<file path="src/rtl/pacessor_mc.sv">
// ---------------------------------------------------------------------------
// pacessor_mc -- parametrised multi-cycle accumulator-style core
//
// Purpose:
//   Fetches 32-bit instruction words over a req/ack handshake and executes
//   them one at a time with a BOOT/FETCH/EXEC/OUT_WAIT/HALT state machine.
//   Holds NREG general registers of DW bits, Z/C flags, a sticky illegal-
//   opcode flag and a valid/ready output port.
//
//   Instruction fields:
//     op = inst[31:24]  rd = inst[19:16]  ra = inst[11:8]  rb = inst[3:0]
//     imm = inst[15:0] (truncated/zero-extended to DW)  target = inst[AW-1:0]
//   Register indices use only the low log2(NREG) bits of rd/ra/rb.
//
// Parameters:
//   DW      datapath / register width (4..16)
//   AW      instruction address width, PC wraps modulo 2^AW
//   NREG    register count, power of two (2..16)
//   PC_STEP PC increment per instruction
//
// Ports:
//   clk          in   rising-edge clock
//   rst_master_n in   asynchronous active-low reset
//   imem_req     out  fetch request, high only while in FETCH
//   imem_addr    out  fetch address (always equals PC)
//   imem_ack     in   fetch accepted; imem_rdata valid in the same cycle
//   imem_rdata   in   instruction word
//   out_data     out  output port data (keeps last value after accept)
//   out_valid    out  out_data valid
//   out_ready    in   consumer ready
//   halted       out  core stopped by HALT
//   illegal      out  sticky: an undefined opcode was executed
//   pc_o         out  current PC
// ---------------------------------------------------------------------------
module pacessor_mc #(
  parameter int DW      = 8,
  parameter int AW      = 5,
  parameter int NREG    = 16,
  parameter int PC_STEP = 4
) (
  input  logic          clk,
  input  logic          rst_master_n,
  output logic          imem_req,
  output logic [AW-1:0] imem_addr,
  input  logic          imem_ack,
  input  logic [31:0]   imem_rdata,
  output logic [DW-1:0] out_data,
  output logic          out_valid,
  input  logic          out_ready,
  output logic          halted,
  output logic          illegal,
  output logic [AW-1:0] pc_o
);

  localparam int RIW = $clog2(NREG);

  localparam logic [7:0] OP_NOP  = 8'h00;
  localparam logic [7:0] OP_ADD  = 8'h01;
  localparam logic [7:0] OP_SUB  = 8'h02;
  localparam logic [7:0] OP_AND  = 8'h03;
  localparam logic [7:0] OP_OR   = 8'h04;
  localparam logic [7:0] OP_XOR  = 8'h05;
  localparam logic [7:0] OP_SHL  = 8'h06;
  localparam logic [7:0] OP_LDI  = 8'h07;
  localparam logic [7:0] OP_OUT  = 8'h08;
  localparam logic [7:0] OP_JMP  = 8'h09;
  localparam logic [7:0] OP_JZ   = 8'h0A;
  localparam logic [7:0] OP_JC   = 8'h0B;
  localparam logic [7:0] OP_HALT = 8'h0C;

  typedef enum logic [2:0] {
    S_BOOT,
    S_FETCH,
    S_EXEC,
    S_OUT_WAIT,
    S_HALT
  } state_t;

  // -------------------------------------------------------------------------
  // Architectural state
  // -------------------------------------------------------------------------
  state_t          state_q;
  logic [AW-1:0]   pc_q;
  logic [31:0]     ir_q;
  logic            z_q;
  logic            c_q;
  logic            req_q;
  logic            out_valid_q;
  logic [DW-1:0]   out_data_q;
  logic            halted_q;
  logic            illegal_q;
  logic [DW-1:0]   regs_q [NREG];

  // -------------------------------------------------------------------------
  // Decode: all fields come straight from the instruction register, so the
  // register-file reads below are combinational during EXEC.
  // -------------------------------------------------------------------------
  logic [7:0]     op;
  logic [RIW-1:0] rd_idx;
  logic [RIW-1:0] ra_idx;
  logic [RIW-1:0] rb_idx;
  logic [DW-1:0]  imm;
  logic [AW-1:0]  target;
  logic [DW-1:0]  ra_val;
  logic [DW-1:0]  rb_val;
  logic           op_legal;

  assign op       = ir_q[31:24];
  assign rd_idx   = ir_q[16 +: RIW];
  assign ra_idx   = ir_q[8 +: RIW];
  assign rb_idx   = ir_q[0 +: RIW];
  assign imm      = DW'(ir_q[15:0]);
  assign target   = ir_q[AW-1:0];
  assign ra_val   = regs_q[ra_idx];
  assign rb_val   = regs_q[rb_idx];
  assign op_legal = (op <= OP_HALT);

  // Several IR bits are don't-care for some parameter sets (e.g. bits 23:20
  // and the high bits of each register field); fold them here so every bit
  // of the instruction register is visibly consumed.
  logic unused_ir;
  assign unused_ir = ^ir_q;

  // -------------------------------------------------------------------------
  // ALU: one extra bit on top carries C. For SUB the top bit is the unsigned
  // borrow, for SHL it is the bit shifted out.
  // -------------------------------------------------------------------------
  logic [DW:0]   alu_wide_d;
  logic [DW-1:0] alu_res_d;
  logic          alu_c_d;
  logic          alu_wr_d;

  always_comb begin
    alu_wide_d = '0;
    alu_wr_d   = 1'b1;
    case (op)
      OP_ADD:  alu_wide_d = {1'b0, ra_val} + {1'b0, rb_val};
      OP_SUB:  alu_wide_d = {(ra_val < rb_val), ra_val - rb_val};
      OP_AND:  alu_wide_d = {1'b0, ra_val & rb_val};
      OP_OR:   alu_wide_d = {1'b0, ra_val | rb_val};
      OP_XOR:  alu_wide_d = {1'b0, ra_val ^ rb_val};
      OP_SHL:  alu_wide_d = {ra_val, 1'b0};
      default: alu_wr_d   = 1'b0;
    endcase
  end

  assign alu_res_d = alu_wide_d[DW-1:0];
  assign alu_c_d   = alu_wide_d[DW];

  // -------------------------------------------------------------------------
  // Next PC at the end of EXEC. OUT and HALT leave the PC alone: OUT
  // advances it only when the consumer accepts the data.
  // -------------------------------------------------------------------------
  logic [AW-1:0] pc_inc_d;
  logic [AW-1:0] pc_exec_d;

  assign pc_inc_d = pc_q + AW'(PC_STEP);

  always_comb begin
    pc_exec_d = pc_inc_d;
    case (op)
      OP_JMP:           pc_exec_d = target;
      OP_JZ:            if (z_q) pc_exec_d = target;
      OP_JC:            if (c_q) pc_exec_d = target;
      OP_OUT, OP_HALT:  pc_exec_d = pc_q;
      default:          pc_exec_d = pc_inc_d;
    endcase
  end

  // -------------------------------------------------------------------------
  // Control FSM and all architectural registers. Outputs are registered and
  // updated together with the state they belong to.
  // -------------------------------------------------------------------------
  always_ff @(posedge clk or negedge rst_master_n) begin
    if (!rst_master_n) begin
      state_q     <= S_BOOT;
      pc_q        <= '0;
      ir_q        <= '0;
      z_q         <= 1'b0;
      c_q         <= 1'b0;
      req_q       <= 1'b0;
      out_valid_q <= 1'b0;
      out_data_q  <= '0;
      halted_q    <= 1'b0;
      illegal_q   <= 1'b0;
      for (int i = 0; i < NREG; i++) begin
        regs_q[i] <= '0;
      end
    end else begin
      case (state_q)
        S_BOOT: begin
          state_q <= S_FETCH;
          req_q   <= 1'b1;
        end

        S_FETCH: begin
          // Wait states are unbounded: nothing moves until the ack edge.
          if (imem_ack) begin
            ir_q    <= imem_rdata;
            req_q   <= 1'b0;
            state_q <= S_EXEC;
          end
        end

        S_EXEC: begin
          pc_q    <= pc_exec_d;
          state_q <= S_FETCH;
          req_q   <= 1'b1;

          if (alu_wr_d) begin
            regs_q[rd_idx] <= alu_res_d;
            z_q            <= (alu_res_d == '0);
            c_q            <= alu_c_d;
          end

          if (op == OP_LDI) begin
            regs_q[rd_idx] <= imm;
          end

          if (op == OP_OUT) begin
            out_data_q  <= ra_val;
            out_valid_q <= 1'b1;
            req_q       <= 1'b0;
            state_q     <= S_OUT_WAIT;
          end

          if (op == OP_HALT) begin
            halted_q <= 1'b1;
            req_q    <= 1'b0;
            state_q  <= S_HALT;
          end

          // Undefined opcodes otherwise behave exactly like NOP.
          if (!op_legal) begin
            illegal_q <= 1'b1;
          end
        end

        S_OUT_WAIT: begin
          // out_data is deliberately not cleared on accept.
          if (out_valid_q && out_ready) begin
            out_valid_q <= 1'b0;
            pc_q        <= pc_inc_d;
            req_q       <= 1'b1;
            state_q     <= S_FETCH;
          end
        end

        S_HALT: begin
          req_q <= 1'b0;
        end

        default: begin
          state_q <= S_FETCH;
          req_q   <= 1'b1;
        end
      endcase
    end
  end

  // -------------------------------------------------------------------------
  // Outputs
  // -------------------------------------------------------------------------
  assign imem_req  = req_q;
  assign imem_addr = pc_q;
  assign pc_o      = pc_q;
  assign out_data  = out_data_q;
  assign out_valid = out_valid_q;
  assign halted    = halted_q;
  assign illegal   = illegal_q;

endmodule

</file>
<file path="config.mk">
export PLATFORM = ihp-sg13g2
export DESIGN_NAME = pacessor_mc
export DESIGN_NICKNAME = d
export VERILOG_FILES = /design/src/rtl/pacessor_mc.sv
export SDC_FILE = /design/constraint.sdc
export NUM_CORES = 1
export LEC_CHECK = 0
export ABC_AREA = 1
export CAP_MARGIN = 25
export CORE_ASPECT_RATIO = 0.7
export CORE_MARGIN = 25
export CORE_UTILIZATION = 49
export DETAILED_ROUTE_END_ITERATION = 7
export DONT_BUFFER_PORTS = 1
export PLACE_DENSITY_LB_ADDON = 0.15
export SLEW_MARGIN = 20
export SYNTH_ARGS = -nofsm -noshare
export SYNTH_HDL_FRONTEND = slang
export SYNTH_SLANG_ARGS = --single-unit
export TNS_END_PERCENT = 30
</file>
<file path="constraint.sdc">
create_clock -name clk -period 3.75 [get_ports clk]
set_clock_uncertainty 0.2 [all_clocks]
set_input_delay 0.75 -clock clk [delete_from_list [all_inputs] [get_ports clk]]
set_output_delay 0.75 -clock clk [all_outputs]
set_load 0.01 [all_outputs]
</file>
# ---- Word level (Yosys, flattened, before mapping)
# Cells that the tools add are included.
dict set report classes {
  n_mux 33
  n_addsub 3
  reduce_logical 15
  bitwise 8
  n_lt_le_gt_ge 6
  n_eq_ne 20
}
# operator n
set op_table {}
lappend op_table {{$mux 128} 3}
lappend op_table {{$bwmux 128} 2}
lappend op_table {{$bmux 8 s4} 2}
lappend op_table {{$pmux 9 s6} 1}
lappend op_table {{$eq 8x4->1 const B} 5}
lappend op_table {{$mux 8} 5}
lappend op_table {{$demux 8 s4} 1}
lappend op_table {{$eq 8x3->1 const B} 4}
lappend op_table {{$pmux 5 s4} 1}
lappend op_table {{$eq 8x2->1 const B} 2}
lappend op_table {{$ge 5x5->1 const B} 3}
lappend op_table {{$mux 5} 3}
lappend op_table {{$not 4->5} 3}
lappend op_table {{$pmux 3 s4} 1}
lappend op_table {{$reduce_and 2->1} 6}
lappend op_table {{$pmux 5 s2} 1}
lappend op_table {{$add 8x8->9} 1}
lappend op_table {{$mux 3} 3}
lappend op_table {{$reduce_and 3->1} 3}
lappend op_table {{$and 8x8->8} 1}
lappend op_table {{$eq 8x1->1 const B} 1}
lappend op_table {{$le 8x4->1 const B} 1}
lappend op_table {{$logic_not 8->1} 1}
lappend op_table {{$lt 8x8->1} 1}
lappend op_table {{18 further kinds} 30}
dict set report totals {
  output_inout_bits 22
  regBits 182
  in_bits 36
  wordCells 111
}

# ---- Logic depth before layout (Yosys ltp)
# Gate-level depths: netlist of run 1.
dict set report depth {
  word_depth 11
  mapped_depth 29
  depth_no_buf 24
}

# ---- Worst setup path after synthesis of run 1
# OpenSTA, ideal clock, no wires.
dict set report synth_path {
  path_type {register -> register}
  from {reg ir_q[2]}
  to {reg regs_q[127] in the netlist's numbering}
  stages_incl_launch_ff 29
  setup_slack_ps 1445
  setup_time_ps 122
  arrival_ps 1983
  cell_sequence {dfrbpq_1 buf_16 inv_8 buf_16 buf_16 buf_16 buf_16 nand2_1 nand3_1 nand3_1 nand3_1 nand2_2 nand2b_1 buf_8 nand2_1 inv_2 nand2_2 nand3_1 nand3_1 buf_4 nand2_2 nand2_2 nor2b_2 nor2b_2 buf_8 buf_16 nand3_1 nand2_1 a21oi_2}
}
dict set report synth_via {
  elab_chain_cells 11
  elab_cells_between_ends 15
}
# item line_no
set synth_lines {}
lappend synth_lines {{from (decl)} 84} ;# logic [31:0] ir_q;
lappend synth_lines {{from (signal assigned)} 199} ;# ir_q <= imem_rdata;
lappend synth_lines {{$not 4->5 (implied by the code) (*)} 115} ;# assign rb_val = regs_q[rb_idx];
lappend synth_lines {{$bmux 8 s4 (*)} 115}
lappend synth_lines {{$mux 8 (implied by the code) (*) (2 in a row)} 115}
lappend synth_lines {{$sub 8x8->8 (tied with other cells)} 138} ;# OP_SUB: alu_wide_d = {(ra_val < rb_val), ra_val - rb_val};
lappend synth_lines {{$pmux 9 s6 (*)} 136} ;# case (op)
lappend synth_lines {{$bwmux 128 (*)} 211} ;# regs_q[rd_idx] <= alu_res_d;
lappend synth_lines {{$mux 128 (*)} 210} ;# if (alu_wr_d) begin
lappend synth_lines {{$mux 128 (*)} 190} ;# case (state_q)
lappend synth_lines {{$bwmux 128} 217} ;# regs_q[rd_idx] <= imm;
lappend synth_lines {{$mux 128 (*)} 216} ;# if (op == OP_LDI) begin
lappend synth_lines {{to (signal, indexed assignment)} 211}
lappend synth_lines {{to (signal, indexed assignment)} 217}
lappend synth_lines {{to (decl)} 92} ;# logic [DW-1:0] regs_q [NREG];
# Every way passes the cells marked *; elsewhere a longest branch is shown, timed or not. The select of a mux whose other input is x is not followed.
# A chain may end at the register's enable or synchronous reset.

# ---- Final worst setup path of run 1
dict set report layout_path {
  from {reg ir_q[2]}
  to {reg regs_q[95] in the netlist's numbering}
}
# Same word-level chain as after synthesis.

==> impl_metrics.py, run 1 <==
metrics = {
    "run_status": {
        "status": "finished with violations",
        "violations": "fanout limit",
    },
    "clock_network": {
        "cts_buffers": 49,
        "worstSkewPairLatency_ns": 0.39,
        "cts_root_buf": "buf_8",
        "post-cts-setup-buffer-count": 0,
        "cts_resized": 0,
        "clk_path_buf_depth": 3,
        "clk_pin_slew_ns": 0.03,
        "cts_tree": "built",
        "ctsHtreeMaxLevel": 5,
        "clock_sink_count": 174,
        "cts_hold_buf": 0,
    },
    "routing": {
        "first_pass_iters": 5,
        "drtIter0Drc": 1098,
        "wl_per_cell_um": 30.4,
        "drc_errors": 0,
        "vias": 14800,
        "ant_nets": 0,
        "vias_per_cell": 6.67,
        "routed_wl_mm": 67.3,
    },
    "setup_path": {
        "path_cells": "buf_1 -> buf_1 -> buf_1 -> o21ai_1 -> a21oi_1 -> a21oi_1 -> o21ai_1 -> nand2b_1 -> nand2_1 -> inv_2 -> nand3_1 -> nand2_2 -> nand2_2 -> nor2b_2 -> nor2b_2 -> buf_1 -> nand3_1 -> nand2_1 -> a21oi_2",
        "path_delay_family": "simple AND/OR/NAND/NOR gates",
        "critPathMaxStageDelay_ns": 0.47,
        "required_ns": 3.82,
        "critPathMostFrequentCell": "buf_1",
        "cpMaxStageDelayCell": "dfrbpq_1",
        "cp-end-kind": "flip-flop",
        "cp.arrival_ns": 3.61,
        "cp-start-kind": "flip-flop",
        "path_max_fanout": 8,
        "crit_type": "flip-flop to flip-flop",
        "worstPathBufferInverterCount": 5,
    },
    "timing": {
        "fin_crit_sh": 0.945,
        "tns_ns": 0,
        "setup_viol": 0,
        "worst_pin_slew_ns": 0.448,
        "drv_fanout": 1,
        "hold_violations": 0,
        "drv_slew": 0,
        "slew_headroom": 0.821,
        "fmax_mhz": 282,
        "grt_setup_unrepaired": "false",
        "fin_crit_ns": 3.54,
    },
    "final_layout": {
        "regArea_um2": 8520,
        "multi_input_area_um2": 13500,
        "insertedDiodeCount": 0,
        "fillers": 3161,
        "area_growth_syn_to_layout_pct": 2.64,
        "layout_commonest_cell": "nand2_1",
        "nets": 2239,
        "final_cell_mix": "nand2_1, o21ai_1, a21oi_1",
        "fin_cells": 2215,
        "fin_util": 0.512,
        "drive_gt1_frac": 0.0695,
    },
    "global_route": {
        "antenna_found_initial": 0,
        "grt_usage": 0.109,
        "grt_max_degree": 175,
        "gr-total-overflow": 0,
        "first_global_vias": 14200,
        "grt_pass1_wl_mm": 100,
    },
    "place": {
        "post-dp-hpwl_mm": 50.8,
        "portBuffers": 0,
        "dp_cells": 2148,
        "routabilityCongestion": 0.493,
    },
    "floorplan": {
        "fp.dieW_um": 324,
        "taps": 0,
        "start_util": 0.499,
        "die_h_um": 242,
        "coreArea_um2": 51700,
        "rows": 50,
        "num_io_pins": 58,
        "die_area_um2": 78500,
    },
    "synthesis": {
        "synth_nets": 2155,
        "ys_seq_elements": 174,
        "ys.flop_type": "dfrbpq_1",
        "ys_warn_count": 1,
        "avgSynthCellArea_um2": 12.2,
        "syn_inst": 2119,
        "syn_area_um2": 25800,
        "ys_types": 35,
        "synth-seq-area-share": 0.330,
    },
    "power_and_ir_drop": {
        "power.density_nw_per_um2": 360,
        "p_leak_nw": 1690,
        "ir_drop_uv": 7440,
    },
    "min_path": {
        "hold_path.class": "flip-flop to flip-flop",
    },
    "job": {
        "drv_cap": 0,
    },
}
logic make-up after synthesis:
group                  after synthesis  share of synthesized area
flip-flops                         174                      0.330
AND/OR/NAND/NOR                    878                      0.276
AO/OA/AOI/OAI                      655                      0.237
buffers and inverters              395                      0.145
multiplexers                        16                     0.0112
XOR/XNOR                             1                   0.000562
cell type report:
cell class | instances | area share
clock buffer | 49 | 0.0568
clock inverter | 14 | 0.00288
inverter | 197 | 0.0433
multi-input combinational | 1550 | 0.511
sequential | 174 | 0.322
timing repair buffer | 231 | 0.0642
metal layers:
layer | global-route usage | up-vias | wire [um]
Metal1 | - | 7317 | -
Metal2 | 0.228 | 6918 | 29000
Metal3 | 0.208 | 513 | 35300
Metal4 | 0.000272 | 23 | 2700
Metal5 | 0.00107 | - | 318
worst paths after layout:
| path | from | end | slack (ns) | cells past startpoint |
|---|---|---|---|---|
| min in group asynchronous | rst_master_n | regs_q[44] | 0.29 | 0 |
| max in group asynchronous | rst_master_n | regs_q[38] | 2.83 | 0 |
| setup reg to reg | ir_q[2] | regs_q[95] | 0.21 | 19 |
| hold / removal | z_q | z_q | 0.1 | 2 |
| hold reg to reg | z_q | z_q | 0.1 | 2 |
| setup / recovery | ir_q[2] | regs_q[95] | 0.21 | 19 |
sequential cells by signal (all words and copies together) (netlist names):
name       cells
out_valid      1
ir_q          24
halted         1
z_q            1
regs_q       128
out_data       8
imem_addr      5
imem_req       1
state_q        3
illegal        1
c_q            1
synth_stat cells, types with 3 or more instances:
cell type / n / area (um^2)
nor2_2: 17 / 185
mux2_1: 16 / 290
a221oi_1: 5 / 72.6
buf_4: 24 / 348
nand3_1: 209 / 1900
buf_8: 30 / 708
nand2_2: 50 / 544
a21oi_2: 12 / 174
a21oi_1: 254 / 2300
nor4_1: 3 / 32.7
inv_1: 185 / 1010
nor2_1: 110 / 798
buf_16: 12 / 544
o21ai_1: 340 / 3080
nor3_1: 12 / 109
a21o_1: 4 / 50.8
dfrbpq_1: 174 / 8520
inv_2: 8 / 58.1
a22oi_1: 40 / 434
nand2b_1: 28 / 254
nand2_1: 438 / 3180
buf_2: 24 / 218
buf_1: 108 / 784
worst reg2reg max path, stage delays in order (launching register included):
cell and delay [ns]:
dfrbpq_1 0.47, buf_1 0.28, buf_1 0.21, buf_1 0.18
o21ai_1 0.11, a21oi_1 0.16, a21oi_1 0.08, o21ai_1 0.36
nand2b_1 0.17, nand2_1 0.14, inv_2 0.06, nand3_1 0.16
nand2_2 0.06, nand2_2 0.04, nor2b_2 0.08, nor2b_2 0.19
buf_1 0.25, nand3_1 0.12, nand2_1 0.07, a21oi_2 0.05
metrics by stage:
stage	total power, mW	area (um^2)	setup slack [ns]	hold WS [ns]
after CTS	9.44	26500	0.321	0.0948
after global routing	10.1	26500	0.00289	0.112
after detailed placement	7.48	24900	0.328	0.0852
after global placement	7.39	24900	0.343	0.0878
final	9.55	26500	0.205	0.0989
after floorplan	6.73	25800	1.44	0.0670
power by group:
group	internal (mW)	switching, mW
Sequential	3.20	0.331
Clock	1.28	0.678
Combinational	1.26	2.80
Total	5.74	3.81
(Power assumes the default switching activity.)
==> run 2: changes to the inputs <==
--- a/config.mk
+++ b/config.mk
@@ -12,6 +12,7 @@
 export CORE_UTILIZATION = 49
 export DETAILED_ROUTE_END_ITERATION = 7
 export DONT_BUFFER_PORTS = 1
+export GPL_TIMING_DRIVEN = 0
 export PLACE_DENSITY_LB_ADDON = 0.15
 export SLEW_MARGIN = 20
 export SYNTH_ARGS = -nofsm -noshare
==> run 2 against run 1 <==
Effect of this change:
- the run still ends with fanout limit unresolved
- combinational power grew 32%
- worst setup slack worse by 0.065 ns
- wire length up 35%
- sequential power down 3%
- largest cell class unchanged
- final cell count increased by 5.6%
- global-route usage up 3.7 points
- critical path type unchanged
- sequential share of layout area decreased by 2.5 points
==> impl_metrics.py, run 2 (synthesis gave the netlist of run 1 again) <==
metrics = {
    "run_status": {
        "status": "finished with violations",
        "violations": "fanout limit",
    },
    "global_route": {
        "grt_pass1_wl_mm": 128,
        "grt_usage": 0.146,
        "gr-total-overflow": 0,
        "first_global_vias": 15600,
        "antenna_found_initial": 0,
        "grt_max_degree": 175,
    },
    "clock_network": {
        "cts_buffers": 49,
        "cts_hold_buf": 0,
        "cts_tree": "built",
        "clock_sink_count": 174,
        "worstSkewPairLatency_ns": 0.39,
        "clk_pin_slew_ns": 0.03,
        "ctsHtreeMaxLevel": 5,
        "cts_root_buf": "buf_8",
        "clk_path_buf_depth": 3,
    },
    "routing": {
        "first_pass_iters": 7,
        "vias": 17000,
        "ant_nets": 0,
        "drtIter0Drc": 1914,
        "wl_per_cell_um": 38.8,
        "routed_wl_mm": 90.7,
        "vias_per_cell": 7.26,
        "drc_errors": 0,
    },
    "timing": {
        "drv_fanout": 1,
        "tns_ns": 0,
        "setup_viol": 0,
        "grt_setup_unrepaired": "false",
        "drv_slew": 0,
        "fin_crit_ns": 3.61,
        "worst_pin_slew_ns": 0.473,
        "hold_violations": 0,
        "fmax_mhz": 277,
        "fin_crit_sh": 0.963,
        "timing.hold.ws_ns": 0.110,
        "slew_headroom": 0.811,
    },
    "setup_path": {
        "cpMaxStageDelayCell": "dfrbpq_1",
        "cp-start-kind": "flip-flop",
        "crit_type": "flip-flop to flip-flop",
        "cp-end-kind": "flip-flop",
        "critPathMaxStageDelay_ns": 0.21,
        "required_ns": 3.81,
        "path_delay_family": "buffers and inverters",
        "worstPathBufferInverterCount": 16,
        "cp.arrival_ns": 3.67,
        "path_max_fanout": 8,
    },
    "floorplan": {
        "die_h_um": 242,
        "rows": 50,
        "taps": 0,
        "start_util": 0.499,
        "die_area_um2": 78500,
        "coreArea_um2": 51700,
        "num_io_pins": 58,
        "fp.dieW_um": 324,
    },
    "job": {
        "drv_cap": 0,
    },
    "power_and_ir_drop": {
        "total_power_mw": 10.7,
        "power.density_nw_per_um2": 374,
        "p_leak_nw": 1610,
        "ir_drop_uv": 9710,
    },
    "min_path": {
        "hold_path.class": "flip-flop to flip-flop",
    },
    "place": {
        "routabilityCongestion": 0.572,
        "post-dp-hpwl_mm": 70.2,
        "placed_area_um2": 26900,
        "portBuffers": 0,
        "dp_cells": 2271,
    },
    "final_layout": {
        "fin_cells": 2338,
        "drive_gt1_frac": 0.113,
        "nets": 2362,
        "area_growth_syn_to_layout_pct": 11.2,
        "regArea_um2": 8520,
        "top_register": "regs_q",
        "layout_commonest_cell": "nand2_1",
        "fillers": 3006,
        "insertedDiodeCount": 0,
        "largest_reg_flops": 128,
        "final_cell_mix": "nand2_1, o21ai_1, a21oi_1",
        "final_area_um2": 28700,
        "multi_input_area_um2": 13600,
    },
}
## run 2: changes by cell type in the layout (fill, tap and decap cells not counted), sizes merged
cell,before,now
buf,280,403
## run 2: area by class of cell
type	count	share of cell area
clock buffers	49	0.0524
flip-flops and latches	174	0.297
plain buffers	198	0.0909
repair buffers	156	0.0446
inverters	197	0.0399
multi-input cells	1550	0.473
clock inverters	14	0.00265
## run 2: layer usage
| metal | global-route usage | routed length [um] |
|---|---|---|
| Metal4 | 0.0164 | 10100 |
| Metal2 | 0.305 | 34400 |
| Metal5 | 0.0110 | 2900 |
| Metal3 | 0.258 | 43300 |
## run 2: metrics by stage
stage,utilization,worst slack (ns)
after floorplan,-,1.44
after global placement,0.499,0.849
after detailed placement,0.521,-1.20
after CTS,0.553,0.00237
after global routing,0.555,0.0408
final,0.555,0.140
## run 2: path summary, 6_finish.rpt
path	start	to	slack [ns]	cells past startpoint
setup / recovery	ir_q[2]	regs_q[127]	0.14	27
hold / removal	regs_q[102]	regs_q[102]	0.11	2
setup reg to reg	ir_q[2]	regs_q[127]	0.14	27
hold reg to reg	regs_q[102]	regs_q[102]	0.11	2
max in group asynchronous	rst_master_n	regs_q[0]	2.91	0
min in group asynchronous	rst_master_n	regs_q[86]	0.29	0
## run 2: what timing repair did
action	in CTS	in global routing
setup buffers	2	2
resized for setup	26	16
endpoints found under the setup margin	76	36
pin swaps	2	3
## run 2: tightest hold or removal path, stage by stage (launching register included)
cell      delay [ns]
dfrbpq_1        0.18
nand2_1         0.04
nand2_1         0.05
## run 2: power by group
part           switching, mW  internal [mW]  total, mW
logic                   3.47           1.85       5.33
registers              0.216           3.20       3.42
clock network          0.711           1.28       1.99
==> run 3: changes to the inputs <==
--- a/config.mk
+++ b/config.mk
@@ -14,6 +14,7 @@
 export DONT_BUFFER_PORTS = 1
 export GPL_TIMING_DRIVEN = 0
 export PLACE_DENSITY_LB_ADDON = 0.15
+export REMOVE_ABC_BUFFERS = 1
 export SLEW_MARGIN = 20
 export SYNTH_ARGS = -nofsm -noshare
 export SYNTH_HDL_FRONTEND = slang
==> run 3 against run 2 <==
Effect of this change:
- the run still ends with fanout limit unresolved
- critical path type unchanged
- die area is the same
- critical path depth is 4 higher
- largest power group unchanged
- register-to-register slack better by 0.05 ns
==> impl_metrics.py, run 3 (synthesis gave the netlist of run 1 again) <==
metrics = {
    "run_status": {
        "status": "finished with violations",
        "violations": "fanout limit",
    },
    "floorplan": {
        "coreArea_um2": 51700,
        "die_area_um2": 78500,
        "taps": 0,
        "num_io_pins": 58,
        "die_h_um": 242,
        "fp.dieW_um": 324,
        "start_util": 0.499,
        "rows": 50,
    },
    "global_route": {
        "antenna_found_initial": 0,
        "grt_pass1_wl_mm": 110,
        "grt_usage": 0.122,
        "first_global_vias": 14500,
        "grt_max_degree": 175,
        "gr-total-overflow": 0,
    },
    "clock_network": {
        "cts_root_buf": "buf_8",
        "clk_path_buf_depth": 3,
        "cts_buffers": 49,
        "worstSkewPairLatency_ns": 0.38,
        "clock_sink_count": 174,
        "clk_pin_slew_ns": 0.03,
        "cts_tree": "built",
        "ctsHtreeMaxLevel": 5,
    },
    "final_layout": {
        "largest_reg_flops": 128,
        "area_growth_syn_to_layout_pct": 3.70,
        "drive_gt1_frac": 0.0809,
        "final_cell_mix": "nand2_1, o21ai_1, a21oi_1",
        "layout_commonest_cell": "nand2_1",
        "multi_input_area_um2": 13600,
        "nets": 2261,
        "regArea_um2": 8530,
        "top_register": "regs_q",
        "insertedDiodeCount": 0,
        "fillers": 3098,
    },
    "setup_path": {
        "critPathMaxStageDelay_ns": 0.24,
        "critPathMostFrequentCell": "nand2_2",
        "cp.arrival_ns": 3.62,
        "reg2reg_to": "regs_q[111]",
        "path_depth": 31,
        "cp-start-kind": "flip-flop",
        "crit_type": "flip-flop to flip-flop",
        "r2r_cells": 31,
        "r2r_slack_ns": 0.19,
        "path_delay_family": "buffers and inverters",
        "required_ns": 3.81,
        "worstSetupStartpoint": "ir_q[2]",
        "endpoint": "regs_q[111]",
        "cpMaxStageDelayCell": "dfrbpq_2",
        "path_max_fanout": 8,
        "cp-end-kind": "flip-flop",
        "reg2reg_from": "ir_q[2]",
        "worstPathBufferInverterCount": 10,
    },
    "power_and_ir_drop": {
        "power.share.clock": 0.199,
        "total_power_mw": 9.83,
        "comb_power_share": 0.444,
        "power.density_nw_per_um2": 367,
        "p_int_mw": 5.81,
        "p_seq_frac": 0.357,
        "p_sw_mw": 4.02,
        "ir_drop_uv": 17800,
        "swShare": 0.409,
        "p_leak_nw": 1690,
    },
    "timing": {
        "fin_crit_ns": 3.56,
        "worst_pin_slew_ns": 0.421,
        "fin_crit_sh": 0.949,
        "setup_viol": 0,
        "hold_violations": 0,
        "slew_headroom": 0.832,
        "drv_slew": 0,
        "tns_ns": 0,
        "grt_setup_unrepaired": "false",
        "drv_fanout": 1,
        "fmax_mhz": 281,
    },
    "routing": {
        "ant_nets": 0,
        "first_pass_iters": 5,
        "vias": 15500,
        "drc_errors": 0,
        "routed_wl_mm": 75.8,
        "vias_per_cell": 6.93,
        "drtIter0Drc": 1152,
        "wl_per_cell_um": 33.9,
    },
    "min_path": {
        "hold_path.class": "flip-flop to flip-flop",
    },
    "job": {
        "drv_cap": 0,
    },
    "place": {
        "routabilityCongestion": 0.469,
        "post-dp-hpwl_mm": 56.9,
        "portBuffers": 0,
    },
}
-- run 3: cell types whose count changed in the layout (fill, tap and decap cells not counted), moves of 4 or more --
cell,before,now
buf_8,68,33
buf_4,31,10
buf_2,37,19
buf_1,239,224
buf_16,28,16
dfrbpq_1,174,170
dfrbpq_2,0,4
nand2_1,433,437
nand2_2,55,51
-- run 3: power by group through the flow --
stage	combinational, mW	clock, mW	sequential [mW]
after floorplan	2.58	0	3.59
after global routing	4.73	2.03	3.55
after CTS	4.22	1.95	3.47
after detailed placement	4.16	0	3.50
after global placement	3.55	0	3.95
final	4.37	1.96	3.51
-- run 3: worst min path at each step --
| stage | start | endpoint | slack (ns) | cells after the start |
|---|---|---|---|---|
| final | z_q | z_q | 0.09 | 2 |
| after global routing | regs_q[24] | regs_q[24] | 0.13 | 2 |
| after floorplan | z_q | z_q | 0.07 | 2 |
| after detailed placement | z_q | z_q | 0.09 | 2 |
| after CTS | z_q | z_q | 0.1 | 2 |
| after global placement | z_q | z_q | 0.09 | 2 |
-- run 3: worst min-delay path: cells and delay by family (launching register included) --
| family | cells | cell delay (ns) |
|---|---|---|
| compound gates | 1 | 0.04 |
| flops | 1 | 0.17 |
| simple gates | 1 | 0.04 |
-- run 3: timing repair --
item                                    in CTS  in global routing
setup buffers                                4                  6
hold buffers                                 0                  0
endpoints found under the setup margin      78                 79
resized for setup                           27                 17
pin swaps                                    2                  3
-- run 3: through the flow --
step,area (um^2),utilization,instances,setup slack (ns),hold WS [ns]
global placement,23200,0.449,1921,-10.67,0.0851
CTS,26700,0.516,2235,0.00535,0.0952
floorplan,23200,-,1921,-4.36,0.0671
finish,26800,0.518,2237,0.192,0.0927
detailed placement,25000,0.484,2169,-0.686,0.0858
global route,26800,0.518,2237,0.0169,0.125
-- run 3: area by class of cell --
type	instances	share of cell area
Sequential cell	174	0.319
Clock inverter	14	0.00285
Inverter	197	0.0428
Clock buffer	49	0.0562
Timing Repair Buffer	253	0.0726
Multi-Input combinational cell	1550	0.507
-- run 3: per-layer routing --
metal   track usage  part of all wire  vias up  wire length [um]
Metal2        0.264              0.41     7163             31400
Metal4      0.00784             0.082       40              6190
Metal5            0            0.0045        -               340
Metal3        0.223              0.50      926             37800
Metal1            -                 -     7370                 -
